## src/rtl/gaxi_skid_buffer_multi_lane.sv

```systemverilog
// Multi-lane circular-buffer skid buffer: DEPTH entries of {addr, ctrl, lanes},
// registered head presentation, synchronous flush and asynchronous reset.
module gaxi_skid_buffer_multi_lane #(
    parameter int ADDR_WIDTH  = 4,
    parameter int CTRL_WIDTH  = 4,
    parameter int DATA_WIDTH  = 8,
    parameter int NUM_LANES   = 2,
    parameter int DEPTH       = 2,
    parameter int AFULL_LEVEL = DEPTH - 1
) (
    input  logic                              axi_aclk,
    input  logic                              axi_areset,
    input  logic                              flush,
    input  logic                              wr_valid,
    output logic                              wr_ready,
    input  logic [ADDR_WIDTH-1:0]             wr_addr,
    input  logic [CTRL_WIDTH-1:0]             wr_ctrl,
    input  logic [NUM_LANES*DATA_WIDTH-1:0]   wr_data,
    output logic                              rd_valid,
    input  logic                              rd_ready,
    output logic [ADDR_WIDTH-1:0]             rd_addr,
    output logic [CTRL_WIDTH-1:0]             rd_ctrl,
    output logic [NUM_LANES*DATA_WIDTH-1:0]   rd_data,
    output logic [$clog2(DEPTH+1)-1:0]        count,
    output logic                              wr_almost_full
);

    localparam int LANE_W  = NUM_LANES * DATA_WIDTH;
    localparam int ENTRY_W = ADDR_WIDTH + CTRL_WIDTH + LANE_W;
    localparam int PTR_W   = $clog2(DEPTH);
    localparam int CNT_W   = $clog2(DEPTH + 1);

    logic [ENTRY_W-1:0] mem_r [DEPTH];
    logic [PTR_W-1:0]   wr_ptr_r;
    logic [PTR_W-1:0]   rd_ptr_r;
    logic [PTR_W-1:0]   wr_ptr_nxt_s;
    logic [PTR_W-1:0]   rd_ptr_nxt_s;
    logic [CNT_W-1:0]   count_r;
    logic [CNT_W-1:0]   count_nxt_s;
    logic [ENTRY_W-1:0] head_r;
    logic [ENTRY_W-1:0] head_nxt_s;
    logic [ENTRY_W-1:0] wr_entry_s;
    logic               wr_ready_r;
    logic               rd_valid_r;
    logic               afull_r;
    logic               do_wr_s;
    logic               do_rd_s;

    // Pointer advance with explicit wrap so DEPTH need not be a power of two.
    function automatic logic [PTR_W-1:0] ptr_inc(input logic [PTR_W-1:0] p);
        logic [PTR_W-1:0] r;
        if (p == PTR_W'(DEPTH - 1)) begin
            r = {PTR_W{1'b0}};
        end else begin
            r = p + PTR_W'(1);
        end
        return r;
    endfunction

    assign wr_entry_s = {wr_addr, wr_ctrl, wr_data};
    assign do_wr_s    = wr_valid & wr_ready_r & ~flush;
    assign do_rd_s    = rd_valid_r & rd_ready & ~flush;

    // Next pointers, occupancy and head entry for the coming edge.
    always_comb begin
        wr_ptr_nxt_s = wr_ptr_r;
        rd_ptr_nxt_s = rd_ptr_r;
        count_nxt_s  = count_r;
        head_nxt_s   = head_r;
        if (flush) begin
            wr_ptr_nxt_s = {PTR_W{1'b0}};
            rd_ptr_nxt_s = {PTR_W{1'b0}};
            count_nxt_s  = {CNT_W{1'b0}};
        end else begin
            if (do_wr_s) begin
                wr_ptr_nxt_s = ptr_inc(wr_ptr_r);
            end else begin
                wr_ptr_nxt_s = wr_ptr_r;
            end
            if (do_rd_s) begin
                rd_ptr_nxt_s = ptr_inc(rd_ptr_r);
            end else begin
                rd_ptr_nxt_s = rd_ptr_r;
            end
            case ({do_wr_s, do_rd_s})
                2'b10:   count_nxt_s = count_r + CNT_W'(1);
                2'b01:   count_nxt_s = count_r - CNT_W'(1);
                default: count_nxt_s = count_r;
            endcase
        end
        // A head slot being written this very edge is not yet in memory.
        if (do_wr_s && (rd_ptr_nxt_s == wr_ptr_r)) begin
            head_nxt_s = wr_entry_s;
        end else begin
            head_nxt_s = mem_r[rd_ptr_nxt_s];
        end
    end

    // Control state and registered head outputs.
    always_ff @(posedge axi_aclk or posedge axi_areset) begin
        if (axi_areset) begin
            wr_ptr_r   <= {PTR_W{1'b0}};
            rd_ptr_r   <= {PTR_W{1'b0}};
            count_r    <= {CNT_W{1'b0}};
            head_r     <= {ENTRY_W{1'b0}};
            wr_ready_r <= 1'b0;
            rd_valid_r <= 1'b0;
            afull_r    <= 1'b0;
        end else begin
            wr_ptr_r   <= wr_ptr_nxt_s;
            rd_ptr_r   <= rd_ptr_nxt_s;
            count_r    <= count_nxt_s;
            head_r     <= head_nxt_s;
            wr_ready_r <= (count_nxt_s < CNT_W'(DEPTH));
            rd_valid_r <= (count_nxt_s != {CNT_W{1'b0}});
            afull_r    <= (count_nxt_s >= CNT_W'(AFULL_LEVEL));
        end
    end

    // Entry storage; contents are qualified by count so no reset is needed.
    always_ff @(posedge axi_aclk) begin
        if (do_wr_s) begin
            mem_r[wr_ptr_r] <= wr_entry_s;
        end
    end

    assign wr_ready       = wr_ready_r & ~flush;
    assign rd_valid       = rd_valid_r;
    assign count          = count_r;
    assign wr_almost_full = afull_r;
    assign rd_addr        = head_r[ENTRY_W-1 -: ADDR_WIDTH];
    assign rd_ctrl        = head_r[LANE_W +: CTRL_WIDTH];
    assign rd_data        = head_r[LANE_W-1:0];

endmodule

```

## config.mk

```make
export PLATFORM = ihp-sg13g2
export DESIGN_NAME = gaxi_skid_buffer_multi_lane
export DESIGN_NICKNAME = d
export VERILOG_FILES = /design/src/rtl/gaxi_skid_buffer_multi_lane.sv
export SDC_FILE = /design/constraint.sdc
export NUM_CORES = 1
export LEC_CHECK = 0
export BUFFER_PORTS_ARGS = -buffer_cell sg13g2_buf_2
export CAP_MARGIN = 0
export CORE_UTILIZATION = 51
export CTS_BUF_LIST = sg13g2_buf_4 sg13g2_buf_8 sg13g2_buf_16
export CTS_CLUSTER_SIZE = 5
export DETAILED_ROUTE_END_ITERATION = 6
export PLACE_DENSITY_LB_ADDON = 0.12
export SYNTH_ARGS = -nofsm -noshare
export SYNTH_HDL_FRONTEND = slang
export SYNTH_SLANG_ARGS = --single-unit
```

## constraint.sdc

```tcl
create_clock -name axi_aclk -period 1.5 [get_ports axi_aclk]
set_input_delay 0 -clock axi_aclk [delete_from_list [all_inputs] [get_ports axi_aclk]]
set_output_delay 0 -clock axi_aclk [all_outputs]
set_load 0.05 [all_outputs]
```

## ihp-sg13g2_excerpts/config.mk

```make
# Excerpt of ihp-sg13g2/config.mk
# A value set with ?= is a default, which the design's own settings replace.
export DONT_USE_CELLS += \
sg13g2_lgcp_1 \
sg13g2_sighold \
sg13g2_slgcp_1 \
sg13g2_dfrbp_2
export IO_PLACER_V ?= Metal2
export IO_PLACER_H ?= Metal3
export CORE_MARGIN ?= 17.5
export PLACE_DENSITY ?= 0.65
export MIN_ROUTING_LAYER    ?= Metal2
export MAX_ROUTING_LAYER    ?= Metal5
```

## ihp-sg13g2_excerpts/tech.lef

```lef
# Excerpt of ihp-sg13g2/lef/sg13g2_tech.lef
LAYER Metal1
  TYPE ROUTING ;
  DIRECTION HORIZONTAL ;
  PITCH 0.42 ;
  WIDTH 0.16 ;
END Metal1
LAYER Metal2
  TYPE ROUTING ;
  DIRECTION VERTICAL ;
  PITCH 0.48 ;
  WIDTH 0.20 ;
END Metal2
LAYER Metal3
  TYPE ROUTING ;
  DIRECTION HORIZONTAL ;
  PITCH 0.42 ;
  WIDTH 0.20 ;
END Metal3
LAYER Metal4
  TYPE ROUTING ;
  DIRECTION VERTICAL ;
  PITCH 0.48 ;
  WIDTH 0.20 ;
END Metal4
LAYER Metal5
  TYPE ROUTING ;
  DIRECTION HORIZONTAL ;
  PITCH 0.42 ;
  WIDTH 0.20 ;
END Metal5
# Excerpt of ihp-sg13g2/lef/sg13g2_stdcell.lef
SITE CoreSite
  CLASS CORE ;
  SIZE 0.48 BY 3.78 ;
END CoreSite
```

## ihp-sg13g2_excerpts/setRC.tcl

```tcl
# Excerpt of ihp-sg13g2/setRC.tcl
# kohm/um and pF/um, for estimates until the routed wires are extracted.
set_layer_rc -layer Metal2 -resistance 2.53519E-03 -capacitance 1.69121E-04
set_layer_rc -layer Metal3 -resistance 1.54329E-03 -capacitance 1.82832E-04
set_layer_rc -layer Metal4 -resistance 6.31424E-04 -capacitance 1.66454E-04
set_layer_rc -layer Metal5 -resistance 6.84051E-04 -capacitance 8.57431E-05
set_wire_rc -signal -resistance 2.07259E-03 -capacitance 1.73072E-04
set_wire_rc -clock -resistance 2.48603E-03 -capacitance 1.44812E-04
```

## ihp-sg13g2_excerpts/cells.lib

```liberty
/* An excerpt, not the whole library; the values are those that the flow read. Cells: for some kinds
   of gate, the type with the most instances after synthesis of run 1. Some cells of the worst setup
   path after layout of run 1 are included. Delay tables are given for some arcs of that path, cut
   to the rows and columns near its slews and loads. Further tables are examples, with their first
   few index points only. Everything else is left out. */
/* ihp-sg13g2/lib/sg13g2_stdcell_typ_1p20V_25C.lib */
library (sg13g2_stdcell_typ_1p20V_25C) {
  delay_model : table_lookup;
  capacitive_load_unit (1,pf);
  leakage_power_unit : "1pW";
  time_unit : "1ns";
  voltage_unit : "1V";
  nom_temperature : 25;
  nom_voltage : 1.2;
  operating_conditions (sg13g2_stdcell_typ_1p20V_25C) {
    process : 1;
    temperature : 25;
    voltage : 1.2;
  }
  lu_table_template (TIMING_DELAY_7x7ds1) {
    variable_1 : input_net_transition;
    variable_2 : total_output_net_capacitance;
  }
  power_lut_template (passive_POWER_7x1ds1) {
    variable_1 : input_transition_time;
  }
  cell (sg13g2_and2_2) {
    area : 10.8864;
    pin (X) {
      direction : "output";
      function : "(A*B)";
      max_capacitance : 0.6;
      timing () {
        related_pin : "A";
        timing_sense : positive_unate;
        timing_type : combinational;
        cell_rise (TIMING_DELAY_7x7ds1) {
          index_1 ("0.0186, 0.0966");
          index_2 ("0.001, 0.0468, 0.078");
          values ( \
            "0.0820807, 0.159907, 0.203916", \
            "0.118442, 0.19711, 0.241118" \
          );
        }
      }
    }
    pin (A) {
      direction : "input";
      capacitance : 0.00253864;
    }
    pin (B) {
      direction : "input";
      capacitance : 0.00255322;
    }
  }
  cell (sg13g2_buf_4) {
    area : 14.5152;
    pin (X) {
      direction : "output";
      function : "A";
      max_capacitance : 1.2;
      timing () {
        related_pin : "A";
        timing_sense : positive_unate;
        timing_type : combinational;
        cell_rise (TIMING_DELAY_7x7ds1) {
          index_1 ("0.0186, 0.0966");
          index_2 ("0.001, 0.0936");
          values ( \
            "0.0708627, 0.146472", \
            "0.112562, 0.189354" \
          );
        }
      }
    }
    pin (A) {
      direction : "input";
      capacitance : 0.00370215;
    }
  }
  cell (sg13g2_dfrbpq_1) {
    area : 48.9888;
    cell_leakage_power : 510.516;
    pin (Q) {
      direction : "output";
      function : "IQ";
      max_capacitance : 0.3;
      timing () {
        related_pin : "CLK";
        timing_sense : non_unate;
        timing_type : rising_edge;
        cell_rise (TIMING_DELAY_7x7ds1) {
          index_1 ("0.0186, 0.0966");
          index_2 ("0.001, 0.0234");
          values ( \
            "0.156312, 0.221556", \
            "0.193883, 0.259702" \
          );
        }
      }
    }
    pin (CLK) {
      direction : "input";
      capacitance : 0.00276968;
      internal_power () {
        rise_power (passive_POWER_7x1ds1) {
          index_1 ("0.0186, 0.0966, 0.174");
          values ( \
            "0.0110468, 0.0106605, 0.0106869" \
          );
        }
      }
    }
    pin (D) {
      direction : "input";
      capacitance : 0.00141962;
    }
    pin (RESET_B) {
      direction : "input";
      capacitance : 0.00508666;
    }
    ff (IQ,IQN) {
      clear : "RESET_B'";
      clocked_on : "CLK";
      next_state : "D";
    }
  }
  cell (sg13g2_mux2_1) {
    area : 18.144;
    cell_leakage_power : 246.339;
    pin (X) {
      direction : "output";
      function : "(!S*A0)+(S*A1)";
      max_capacitance : 0.3;
    }
    pin (A0) {
      direction : "input";
      capacitance : 0.00278055;
    }
    pin (A1) {
      direction : "input";
      capacitance : 0.00288461;
    }
    pin (S) {
      direction : "input";
      capacitance : 0.00505031;
    }
  }
  cell (sg13g2_nand2b_1) {
    area : 9.072;
    cell_leakage_power : 128.618;
    pin (Y) {
      direction : "output";
      function : "!(!A_N*B)";
      max_capacitance : 0.3;
    }
    pin (A_N) {
      direction : "input";
      capacitance : 0.00224218;
    }
    pin (B) {
      direction : "input";
      capacitance : 0.00302537;
    }
  }
  cell (sg13g2_nor2b_2) {
    area : 12.7008;
    pin (Y) {
      direction : "output";
      function : "!(A+!B_N)";
      max_capacitance : 0.6;
      timing () {
        related_pin : "B_N";
        timing_sense : positive_unate;
        timing_type : combinational;
        cell_rise (TIMING_DELAY_7x7ds1) {
          index_1 ("0.0186, 0.0966, 0.174, 0.3294");
          index_2 ("0.001, 0.0468");
          values ( \
            "0.0785573, 0.213982", \
            "0.116584, 0.252127", \
            "0.14183, 0.278166", \
            "0.178896, 0.316831" \
          );
        }
      }
    }
    pin (A) {
      direction : "input";
      capacitance : 0.00567165;
    }
    pin (B_N) {
      direction : "input";
      capacitance : 0.00268047;
    }
  }
  cell (sg13g2_o21ai_1) {
    area : 9.072;
    cell_leakage_power : 126.64;
    pin (Y) {
      direction : "output";
      function : "!((A1+A2)*B1)";
      max_capacitance : 0.3;
    }
    pin (A1) {
      direction : "input";
      capacitance : 0.00337155;
    }
    pin (A2) {
      direction : "input";
      capacitance : 0.0033406;
    }
    pin (B1) {
      direction : "input";
      capacitance : 0.00320963;
    }
  }
  cell (sg13g2_xor2_1) {
    area : 14.5152;
    pin (X) {
      direction : "output";
      function : "(A^B)";
      max_capacitance : 0.3;
      timing () {
        related_pin : "A";
        timing_sense : non_unate;
        timing_type : combinational;
        cell_rise (TIMING_DELAY_7x7ds1) {
          index_1 ("0.0186, 0.0966");
          index_2 ("0.001, 0.0234");
          values ( \
            "0.0587262, 0.190667", \
            "0.0873396, 0.223767" \
          );
        }
      }
    }
    pin (A) {
      direction : "input";
      capacitance : 0.00574527;
    }
    pin (B) {
      direction : "input";
      capacitance : 0.00513561;
    }
  }
}
```

# Word-level counts from Yosys, hierarchy flattened
# Memories as Yosys holds them, arrays and structs flattened. A register that Yosys moved wholly into a read port is not among the register bits.
# Index checks and enable logic that the tools add are counted.
dict set report op_classes {
  eq_ne 2
  muxes 10
  n_addsub 4
  bitwise 6
  reduce_logical 2
  magnitude_cmp 2
}
# cell count
set ops {}
lappend ops {{$mux 1} 8}
lappend ops {{$and 1x1->1} 5}
lappend ops {{$pmux 2 s2} 1}
lappend ops {{$reduce_bool 2->1} 2}
lappend ops {{$add 1x1->1 const B} 2}
lappend ops {{$add 2x1->2 const B} 1}
lappend ops {{$eq 2x1->1 const B} 1}
lappend ops {{$eq 2x2->1 const B} 1}
lappend ops {{$ge 2x1->1 const B} 1}
lappend ops {{$lt 2x2->1 const B} 1}
lappend ops {{$mux 2} 1}
lappend ops {{$sub 2x1->2 const B} 1}
lappend ops {{$not 1->1} 1}
dict set report totals {
  memories 1
  word_cells 33
  inputBits 29
  ram_bits 48
  register_bits 7
  out_inout_bits 29
}
# memory depth width read_ports rd_clocked_by_memory_dff write_ports line_no
set memory_table {}
lappend memory_table {mem_r 2 24 1 1 1 33} ;# logic [ENTRY_W-1:0] mem_r [DEPTH];

# Longest topological paths before layout
# Gate-level depths: netlist of run 1.
dict set report logic_depth {
  word_depth 6
  depth_mapped 8
  depth_no_buf 5
}

# Worst setup path after synthesis of run 1
# Ideal clock, no wire load.
dict set report synth_timing {
  path_kind {register to register}
  from {register wr_ready_r}
  to {memory mem_r[1][0] (netlist name)}
  period_less_slack_ps 1209
  path_slack_ps 291
  path_buffers 3
  arrival_time_ps 1088
  stages_incl_launch_ff 8
  setup_ps 122
  required_time_ps 1378
  path_cell_list {dfrbpq_1 nor2b_2 and2_2 and2_1 buf_8 buf_8 buf_8 mux2_1}
}
dict set report synth_via {
  elab_chain_cells 4
}
# item line_no
set synth_lines {}
lappend synth_lines {{start: declaration} 43} ;# logic wr_ready_r;
lappend synth_lines {{start signal: assignment} 114} ;# wr_ready_r <= (count_nxt_s < CNT_W'(DEPTH));
lappend synth_lines {{$and 1x1->1 (2 in series)} 61} ;# assign do_wr_s = wr_valid & wr_ready_r & ~flush;
lappend synth_lines {{$mux 1} 122} ;# if (do_wr_s) begin
lappend synth_lines {{$mux 1 (implied by the code)} 123} ;# mem_r[wr_ptr_r] <= wr_entry_s;
lappend synth_lines {{end: declaration} 33}
# No other way between the ends.

# Worst setup path in the final report of run 1
dict set report layout_timing {
  from {register wr_ready_r}
  to {register count_r[1], in the netlist count[1]}
}
dict set report layout_via {
  elab_chain_cells 5
  elab_cells_between_ends 6
  classes_between {eq/ne (2); mux (2); bitwise (2)}
}
# item line_no
set layout_lines {}
lappend layout_lines {{$and 1x1->1 * (2 in series)} 61}
lappend layout_lines {{$eq 2x1->1 / $eq 2x2->1 (equally long branches)} 85} ;# case ({do_wr_s, do_rd_s})
lappend layout_lines {{$pmux 2 s2 *} 85}
lappend layout_lines {{$mux 2 *} 70} ;# if (flush) begin
lappend layout_lines {{named net count_nxt_s[1]} 39} ;# logic [CNT_W-1:0] count_nxt_s;
lappend layout_lines {{end signal: assignment} 104} ;# count_r <= {CNT_W{1'b0}};
lappend layout_lines {{end signal: assignment} 112} ;# count_r <= count_nxt_s;
lappend layout_lines {{end: declaration} 38} ;# logic [CNT_W-1:0] count_r;
# Mark *: on every way through the listed nets, which the timed path passes. The rest lies on a longest branch.
# A chain may end at the register's enable or synchronous reset.

# Cells and area after synthesis of run 1, for the excerpt's cell types
# lib_cell count total_area_um2
set synth_cell_usage {}
lappend synth_cell_usage {dfrbpq_1 78 3821.1}
lappend synth_cell_usage {mux2_1 67 1215.6}
lappend synth_cell_usage {nand2b_1 28 254.0}
lappend synth_cell_usage {o21ai_1 26 235.9}
lappend synth_cell_usage {xor2_1 2 29.0}
lappend synth_cell_usage {buf_4 1 14.5}
lappend synth_cell_usage {nor2b_2 1 12.7}
lappend synth_cell_usage {and2_2 1 10.9}
lappend synth_cell_usage {{other types (20)} 123 1387.1}
lappend synth_cell_usage {total 327 6980.9}

# Cell delays on the worst setup path of the routed design of run 1
# Extracted parasitics: loads include the wires, and delays are computed at the effective capacitance, not at the whole load.
dict set report layout_launch {
  path_kind {register to register}
  launch_clk_at_ns 0.4541
}
# lib_cell arc edge_in_out input_wire_delay_ns input_slew_ns fanout load_pF arc_delay_ns
set layout_arcs {}
lappend layout_arcs {dfrbpq_1 {CLK -> Q} {rise -> rise} 0.0000 0.0354 2 0.0068 0.1813}
lappend layout_arcs {nor2b_2 {B_N -> Y} {rise -> rise} 0.0000 0.0381 3 0.0112 0.1180}
lappend layout_arcs {and2_2 {A -> X} {rise -> rise} 0.0001 0.0706 4 0.0152 0.1306}
lappend layout_arcs {buf_4 {A -> X} {rise -> rise} 0.0002 0.0485 8 0.0458 0.1233}
lappend layout_arcs {o21ai_1 {A2 -> Y} {rise -> fall} 0.0003 0.0609 1 0.0117 0.0998}
lappend layout_arcs {xor2_1 {A -> X} {fall -> rise} 0.0002 0.0862 2 0.0091 0.1326}
lappend layout_arcs {nor2b_2 {B_N -> Y} {rise -> rise} 0.0001 0.1075 1 0.0072 0.1384}
lappend layout_arcs {dlygate4sd3_1 {A -> X} {rise -> rise} 0.0001 0.0565 1 0.0060 0.3820}
dict set report layout_path_end {
  arrival_time_ns 1.7611
  required_time_ns 1.8347
  path_slack_ns 0.0736
}

==> impl_results.md, run 1 <==
- Synth Flop Type: dfrbpq_1
- Setup Viol. Count Final: 0
- XOR/XNOR share of the synthesized area: between 1 and 1.5%
- Yosys cell types: 28
- Maximum vdd drop: 10.2 mV
- DIE HEIGHT: 152 um
- Syn_area_per_cell: 21.4 um^2
- Power density over cell area: 956 nW/um^2
- Max-fanout violation count: 1
- Drt via density: 5.57
- Power share of the combinational group: 24.6%
- Syn Inst Count: 327
- Initial antenna violation count: 0
- #FFs+latches synth: between 70 and 80
- Hold Slack: 0.112 ns
- DRC Markers: 0
- GRT Residual Overflow: 0
- Global-route wire length before repair: between 15,000 and 20,000 um
- Worst slew pin tran: 0.329 ns
- Worst relative slew slack: ~87%
- DRT Pass-1 Iters: 4
- Layout cell share with drive strength beyond 1: between 10% and 20%
- Clk pwr share: 26.3%
- Mux cell area share after synthesis: 19.1%
- Max clock buf depth: 2
- Critical path cell sequence: nor2b_2 -> and2_2 -> buf_4 -> o21ai_1 -> xor2_1 -> nor2b_2 -> dlygate4sd3_1
- Register area share after synthesis: a little over half
- Psw: 2.09 mW
- Drt wl/cell: 23.7 um
- Starting density of the core: 52.8%
- Final period util: between 90% and 100%
- DRT antenna net count: 0
- Diode count: 0
- Tapcells: 0
- Worst hold path class: in2reg
- Max Fclk: between 700 and 800 MHz
- Die W: 152 um
- Die area: 23,100 um^2
- Synth top cells by count: 78 x dfrbpq_1, 67 x mux2_1, 28 x nand2b_1, 27 x nand2_1, 26 x o21ai_1
- Clock sink count: 78
- Static leakage: 336 nW
- Number of global-route vias before repair: about 2.9k
- Crit start category: flip-flop
- TritonCTS clock tree: done
- Total power draw: 8.71 mW
- Switching part of the total: 24.0%
- Critical path class: reg2reg
- Via count: 2,812
- WP data arrival: 1.76 ns
- Cell family with most CP delay: buffers and inverters
- CP peak stage delay: 0.38 ns
- Area of the core: 13,200 um^2
- CTS Buf Count: 17
- Most common cell on crit path: nor2b_2
- Port bufs: 57
- Cell taking the most area after synthesis: dfrbpq_1
- Flop pwr share: 49.1%
- I/O pin count: 58
- Placed cell count: 445
- Final Max Tran Viols: 0
- Compound-cell area share of the yosys netlist: 10.4%
- Crit-path slowest cell: dlygate4sd3_1
- Count leader, synth: dfrbpq_1
- Status: finished, violations left
- GRT Util Overall: just over 7%
- Clock transition at path regs: 0.04 ns
- Core Util, Final: 68.9%
- Std cell rows: 30
- Dpl hpwl: 8600 um
- Mapped Area: 6980 um^2
- Fill count: about 610
- WL final: 11,900 um
- Simple-Gate Fraction of Synth Area: 8.21%
- Worst skew pair latency: 0.46 ns
- Critical path buffers and inverters: 2
- Largest family of logic cells by synthesized area: multiplexers
- Layout Cells excl Fill: 505
- Int Pwr: 6.62 mW
- Layout Nets: 534
- Crit. End Element: flip-flop
- Synthesis-to-layout area growth: 30.5%
- Max_cap viols: 0
- Setup clock skew after layout: about 0.0024 ns
- Synth area leaders: dfrbpq_1 55%, mux2_1 17%, buf_8 4.7%, a22oi_1 3.7%, nand2b_1 3.6%
- Area share of the largest cell type after synthesis: between 50% and 60%
- Failing checks: fanout limit
- Fin crit period: 1.43 ns
- Data required, critical path: 1.83 ns
- Yosys warning count: 1
- Largest net degree at the start of global routing: 17
- CP Max Fanout: 8
- Root Buffer: buf_4
- Hold Vio Cnt, Final: 0
- Routability cong.: ~0.48
- Drt initial violations: 149
- H-tree Lvls: 4
## power groups by stage
stage / Combinational, mW / Clock, mW / Sequential (mW)
2_1_floorplan: 1.08 / 0 / 4.74
3_3_place_gp: 2.01 / 0 / 4.29
3_5_place_dp: 2.04 / 0 / 4.30
4_1_cts: 2.11 / 2.33 / 4.28
5_1_grt: 2.32 / 2.42 / 4.35
6_report: 2.15 / 2.29 / 4.27
## registers in the layout, summed over array words and instances (netlist names)
register / cells
count: 2
head_r: 24
mem_r: 48
rd_ptr_r: 1
wr_almost_full: 1
wr_ptr_r: 1
wr_ready_r: 1
## cell type report
| cell class | count | area [um^2] | share of cell area (%) |
|---|---|---|---|
| clock buffer | 17 | 740 | 8.13 |
| clock inverter | 2 | 10.9 | 0.119 |
| multi-input combinational | 221 | 2720 | 29.8 |
| timing repair buffer | 137 | 1460 | 16.0 |
| tie | 48 | 348 | 3.82 |
| sequential | 78 | 3820 | 41.9 |
| inverter | 2 | 12.7 | 0.139 |
## layout by cell type, fill, tap and decap left out, types with 26 or more instances in the layout
master and instances:
buf_2 63, buf_1 38, nand2_1 27, dfrbpq_1 78, o21ai_1 26, tiehi 48, nand2b_1 28, dlygate4sd3_1 30
mux2_1 67
## stage by stage
stage               setup WS [ns]  TNS (ns)  instance area, um^2
floorplan                   0.291         0                 7320
global placement            0.214         0                 7780
detailed placement          0.189         0                 7780
CTS                        0.0433         0                 9020
global route              -0.0249   -0.0249                 9110
finish                     0.0736         0                 9110
## cell families after synthesis
family	after synthesis
buffers and inverters	27
muxes	73
DFF	78
xor gates and xnor gates	5
AOI/OAI and AO/OA	75
other	1
and+or+nand+nor	68
## worst reg2reg max path, stage delays in order, from the launching register on
cell	delay, ns
dfrbpq_1	0.18
nor2b_2	0.12
and2_2	0.13
buf_4	0.12
o21ai_1	0.10
xor2_1	0.13
nor2b_2	0.14
dlygate4sd3_1	0.38
## metal layers
metal / part of all wire (%) / wire length [um] / up-vias / GRT usage, %
Metal3: 41 / 4860 / 36 / 10.5
Metal5: 0 / 0 / - / 0
Metal4: 1.3 / 150 / 0 / 0
Metal1: - / - / 1524 / -
Metal2: 58 / 6940 / 1252 / 19.3
## what timing repair did
| action | CTS | global route |
|---|---|---|
| hold buffers | 30 | 0 |
| endpoints found under the setup margin | 0 | 1 |
| resized for setup | 0 | 3 |
| endpoints found under the hold margin | 79 | 0 |
| setup buffers | 0 | 11 |
## final timing paths
check	start	to	slack, ns	cells past startpoint
max in group asynchronous	axi_areset	head_r[9]	0.80	5
min	flush	wr_almost_full	0.11	3
min in group asynchronous	axi_areset	head_r[0]	0.24	3
min reg2reg	mem_r[1][23]	mem_r[1][23]	0.32	1
max	wr_ready_r	count[1]	0.07	7
max reg2reg	wr_ready_r	count[1]	0.07	7
(Power assumes the default switching activity.)
==> inputs of run 2 (changes only) <==
Settings changed: PLACE_DENSITY set to 0.71, PLACE_DENSITY_LB_ADDON 0.12 to not set.
==> impl_results.md, run 2 (synthesis results as in run 1) <==
- DR top layer: Metal4
- Synthesis-to-layout area growth: 28.5%
- Static leakage: 344 nW (+2.3%)
- Most frequent cells in the layout: 78 x dfrbpq_1, 67 x mux2_1, 64 x buf_2
- Max Fclk: 718 MHz (+2.4%)
- Max_cap viols: 0 (unchanged)
- Critical path class: reg2reg
- Die W: 152 um (unchanged)
- Crit start category: flip-flop
- DIE HEIGHT: 152 um (unchanged)
- Die area: 23,100 um^2 (unchanged)
- GRT Util Overall: 7.19% (+0.017 points)
- Data required, critical path: 1.84 ns (about the same)
- Worst skew pair latency: 0.46 ns (about the same)
- Drt wl/cell: 23.8 um (+0.60%)
- Post_cts resized: 0 (unchanged)
- Clock transition at path regs: 0.04 ns (about the same)
- Worst slew pin tran: 0.332 ns (+0.00303 ns)
- Largest register by flop count: mem_r
- Metal3 wire length: 5030 um (+3.5%)
- Metal2 WL: 6440 um (-7.2%)
- GRT Residual Overflow: 0 (unchanged)
- Layout Nets: 524 (-1.9%)
- Hold Vio Cnt, Final: 0 (unchanged)
- Total power draw: 8.65 mW (-0.67%)
- Drt via density: 5.66 (+1.7%)
- Area of the core: 13,200 um^2 (unchanged)
- Power density over cell area: 964 nW/um^2 (+0.87%)
- Fin Setup TNS: 0 ns (unchanged)
- Initial antenna violation count: 0 (unchanged)
- I/O pin count: 58 (unchanged)
- Number of global-route vias before repair: 2,903 (-0.21%)
- CTS Buf Count: 17 (unchanged)
- WL final: 11,800 um (-1.4%)
- Status: finished, violations left
- CP Max Fanout: 7 (-1)
- Setup Viol. Count Final: 0 (unchanged)
- RSZ-0062 raised after global routing: no
- Max-fanout violation count: 1 (unchanged)
- Starting density of the core: 52.8% (unchanged)
- H-tree Lvls: 4 (unchanged)
- DRT antenna net count: 0 (unchanged)
- Worst hold path class: in2reg
- Clock sink count: 78 (unchanged)
- Dpl hpwl: 8560 um (-0.42%)
- Metal4 wire length: 313 um (+110%)
- Drt initial violations: 145 (-2.7%)
- DRT Pass-1 Iters: 4 (unchanged)
- Worst relative slew slack: 86.7% (-0.12 points)
- Fin crit period: 1.39 ns (-0.0336 ns)
- Crit. End Element: flip-flop
- Failing checks: fanout limit
- Global-route wire length before repair: 18,700 um (-0.65%)
- Most common library cell in the layout ignoring fill and taps: dfrbpq_1
- Via count: 2,802 (-0.36%)
- Setup clock skew after layout: 0.00608 ns (+0.00364 ns)
- Largest net degree at the start of global routing: 17 (unchanged)
- Layout cell share with drive strength beyond 1: 18.8% (-0.82 points)
- Max FFs per register: 48 (unchanged)
- Root Buffer: buf_4
- Final Max Tran Viols: 0 (unchanged)
- Port bufs: 57 (unchanged)
- Diode count: 0 (unchanged)
- Hold Slack: 0.0859 ns (-0.0260 ns)
- DRC Markers: 0 (unchanged)
- WP data arrival: 1.73 ns (-0.03 ns)
- Max clock buf depth: 2 (unchanged)
- Final period util: 92.9% (-2.2 points)
- TritonCTS clock tree: done
- Routability cong.: 0.480 (-0.83%)
- Std cell rows: 30 (unchanged)
- Maximum vdd drop: 6.99 mV (-31%)
- Tapcells: 0 (unchanged)
[run 2: cell types whose count changed in the layout (fill, tap and decap cells not counted), sizes merged]
cell  before  now
buf      124  114
[run 2: final timing paths]
check,startpoint,end,slack (ns),depth (start not counted)
max,wr_ready_r,count[1],0.11,7
min,flush,count[0],0.09,3
max reg2reg,wr_ready_r,count[1],0.11,7
min reg2reg,mem_r[1][2],mem_r[1][2],0.32,1
max in group asynchronous,axi_areset,head_r[17],0.77,5
min in group asynchronous,axi_areset,count[0],0.30,3
[run 2: worst max-delay path, stage by stage (launching register included)]
cell           delay [ns]
dfrbpq_1             0.18
nor2b_2              0.13
and2_2               0.15
buf_2                0.14
o21ai_1              0.10
xor2_1               0.11
nor2b_1              0.11
dlygate4sd3_1        0.37
[run 2: final cells by class]
type | count | area [um^2]
tie | 48 | 348
timing repair buffer | 127 | 1330
sequential | 78 | 3820
clock inverter | 2 | 10.9
clock buffer | 17 | 740
multi-input combinational | 221 | 2710
fill | 595 | 4260
inverter | 2 | 12.7
[run 2: stage by stage]
stage	setup WS (ns)	std cells	utilization [%]	instance area, um^2
after global routing	0.00667	495	67.8	8970
after detailed placement	0.199	446	58.4	7730
after floorplan	0.291	374	-	7320
final	0.107	495	67.8	8970
after CTS	0.111	495	67.8	8970
after global placement	0.245	446	58.4	7730
[run 2: layer usage]
layer	up-vias	track usage (%)
Metal5	-	0
Metal4	0	0
Metal3	53	10.9
Metal2	1247	18.9
Metal1	1502	-
[run 2: power by group]
group | switching, mW | internal [mW]
Sequential | 0.275 | 3.99
Clock | 0.657 | 1.63
Combinational | 1.14 | 0.951
[run 2: repair_timing]
item,in CTS,in global routing
setup buffers,0,0
hold buffers,30,0
hold endpoints to repair,82,0
==> inputs of run 3 (changes only) <==
Settings changed: CELL_PAD_IN_SITES_DETAIL_PLACEMENT set to 1, CELL_PAD_IN_SITES_GLOBAL_PLACEMENT set to 1, PLACE_DENSITY 0.71 to 0.84, SKIP_LAST_GASP set to 1.
==> impl_results.md, run 3 (synthesis results as in run 1) <==
- Critical path class: reg2reg
- Clock transition at path regs: 0.03 ns (about the same)
- H-tree Lvls: 4 (unchanged)
- Worst R2R Setup Slack: 0.08 ns (-0.02 ns)
- Via count: 2,925 (+4.4%)
- Drt initial violations: 176 (+21%)
- Tapcells: 0 (unchanged)
- Data required, critical path: 1.84 ns (about the same)
- Number of global-route vias before repair: 3,243 (+12%)
- Max clock buf depth: 2 (unchanged)
- Dpl hpwl: 9400 um (+9.7%)
- Setup clock skew after layout: 0.00857 ns (+0.00249 ns)
- Clock sink count: 78 (unchanged)
- Routability cong.: 0.486 (+1.4%)
- Most frequent cells in the layout: 78 x dfrbpq_1, 67 x mux2_1, 65 x buf_2
- Area of the multi-input gates: 2710 um^2 (unchanged)
- Static leakage: 292 nW (-15%)
- Max-fanout violation count: 1 (unchanged)
- Status: finished, violations left
- GRT Residual Overflow: 0 (unchanged)
- CTS Buf Count: 17 (unchanged)
- Final Max Tran Viols: 0 (unchanged)
- Area of the core: 13,200 um^2 (unchanged)
- Critical path cell sequence: nor2b_2 -> and2_2 -> buf_4 -> o21ai_1 -> xor2_1 -> nor2b_1 -> dlygate4sd3_1
- Worst Slack Setup Final: 0.0832 ns (-0.0240 ns)
- I/O pin count: 58 (unchanged)
- Crit start category: flip-flop
- Maximum vdd drop: 15.3 mV (+120%)
- Hold Slack: 0.0974 ns (+0.0116 ns)
- Final period util: 94.5% (+1.6 points)
- Layout Nets: 522 (-0.38%)
- Setup bufs post-CTS: 0 (unchanged)
- TritonCTS clock tree: done
- Final Cell Area: 8970 um^2 (about the same)
- Drt via density: 5.93 (+4.8%)
- Max_cap viols: 0 (unchanged)
- Max FFs per register: 48 (unchanged)
- Root Buffer: buf_4
- Largest register by flop count: mem_r
- DIE HEIGHT: 152 um (unchanged)
- Setup Viol. Count Final: 0 (unchanged)
- Crit-path slowest cell: dlygate4sd3_1
- DRC Markers: 0 (unchanged)
- Global-route wire length before repair: 22,500 um (+20%)
- Placed cell count: 444 (-0.45%)
- Starting density of the core: 52.8% (unchanged)
- RSZ-0062 raised after global routing: no
- Total power draw: 8.76 mW (+1.3%)
- Layout Cells excl Fill: 493 (-0.40%)
- Worst relative slew slack: 86.9% (+0.20 points)
- Pre-CTS WS: 0.185 ns (-0.0142 ns)
- Hold Vio Cnt, Final: 0 (unchanged)
- Worst slew pin tran: 0.327 ns (-0.00504 ns)
- Std cell rows: 30 (unchanged)
- DRT antenna net count: 0 (unchanged)
- WP data arrival: 1.75 ns (+0.02 ns)
- Die area: 23,100 um^2 (unchanged)
- Port bufs: 57 (unchanged)
- Largest net degree at the start of global routing: 17 (unchanged)
- Crit. End Element: flip-flop
- Most common library cell in the layout ignoring fill and taps: dfrbpq_1
- Fill count: 765 (+29%)
- Power density over cell area: 976 nW/um^2 (+1.3%)
- Fin crit period: 1.42 ns (+0.0240 ns)
- WL final: 13,800 um (+17%)
- Initial antenna violation count: 0 (unchanged)
- Layout cell share with drive strength beyond 1: 19.5% (+0.68 points)
- Die W: 152 um (unchanged)
- Worst skew pair latency: 0.46 ns (about the same)
- DRT Pass-1 Iters: 4 (unchanged)
- Diode count: 0 (unchanged)
- Synthesis-to-layout area growth: 28.5% (about the same)
- Drt wl/cell: 28.1 um (+18%)
- Failing checks: fanout limit
- Core Util, Final: 67.8% (about the same)
- GRT Util Overall: 8.52% (+1.3 points)
- CP Max Fanout: 6 (-1)
- CP peak stage delay: 0.38 ns (about the same)
- Area after DPL: 7720 um^2 (about the same)
- Max Fclk: 706 MHz (-1.7%)
- Sequential cell area: 3820 um^2 (unchanged)
- Worst hold path class: in2reg
- Fin Setup TNS: 0 ns (unchanged)
-- run 3: final timing paths --
check	from	end	cells after the start
max reg2reg	wr_ready_r	count[1]	7
max in group asynchronous	axi_areset	head_r[2]	4
max	wr_ready_r	count[1]	7
min reg2reg	mem_r[1][18]	mem_r[1][18]	1
min in group asynchronous	axi_areset	head_r[11]	3
min	flush	count[0]	3
-- run 3: area by class of cell --
type / instances / area share [%]
Inverter: 2 / 0.142
Clock buffer: 17 / 8.25
Clock inverter: 2 / 0.121
Timing Repair Buffer: 125 / 14.8
Tie cell: 48 / 3.88
Multi-Input combinational cell: 221 / 30.2
Sequential cell: 78 / 42.6
-- run 3: power by group --
part	internal, mW	switching (mW)
registers	3.99	0.300
logic	0.953	1.21
clock network	1.63	0.671
-- run 3: critical path: cells and delay by family, from the launching register on --
kind            cells  cell delay [ns]
buf+inv             2             0.51
simple gates        3             0.41
xor+xnor            1             0.11
flops               1             0.18
compound gates      1             0.09
-- run 3: repair_timing --
action,CTS,global route
gates resized for setup,0,2
hold buffers,30,0
setup endpoints to repair,0,1
hold endpoints to repair,78,0
-- run 3: per-layer routing --
layer,GRT usage (%),wire (um)
Metal2,23.5,8200
Metal3,11.9,5470
Metal4,0.118,165
Metal5,0,0
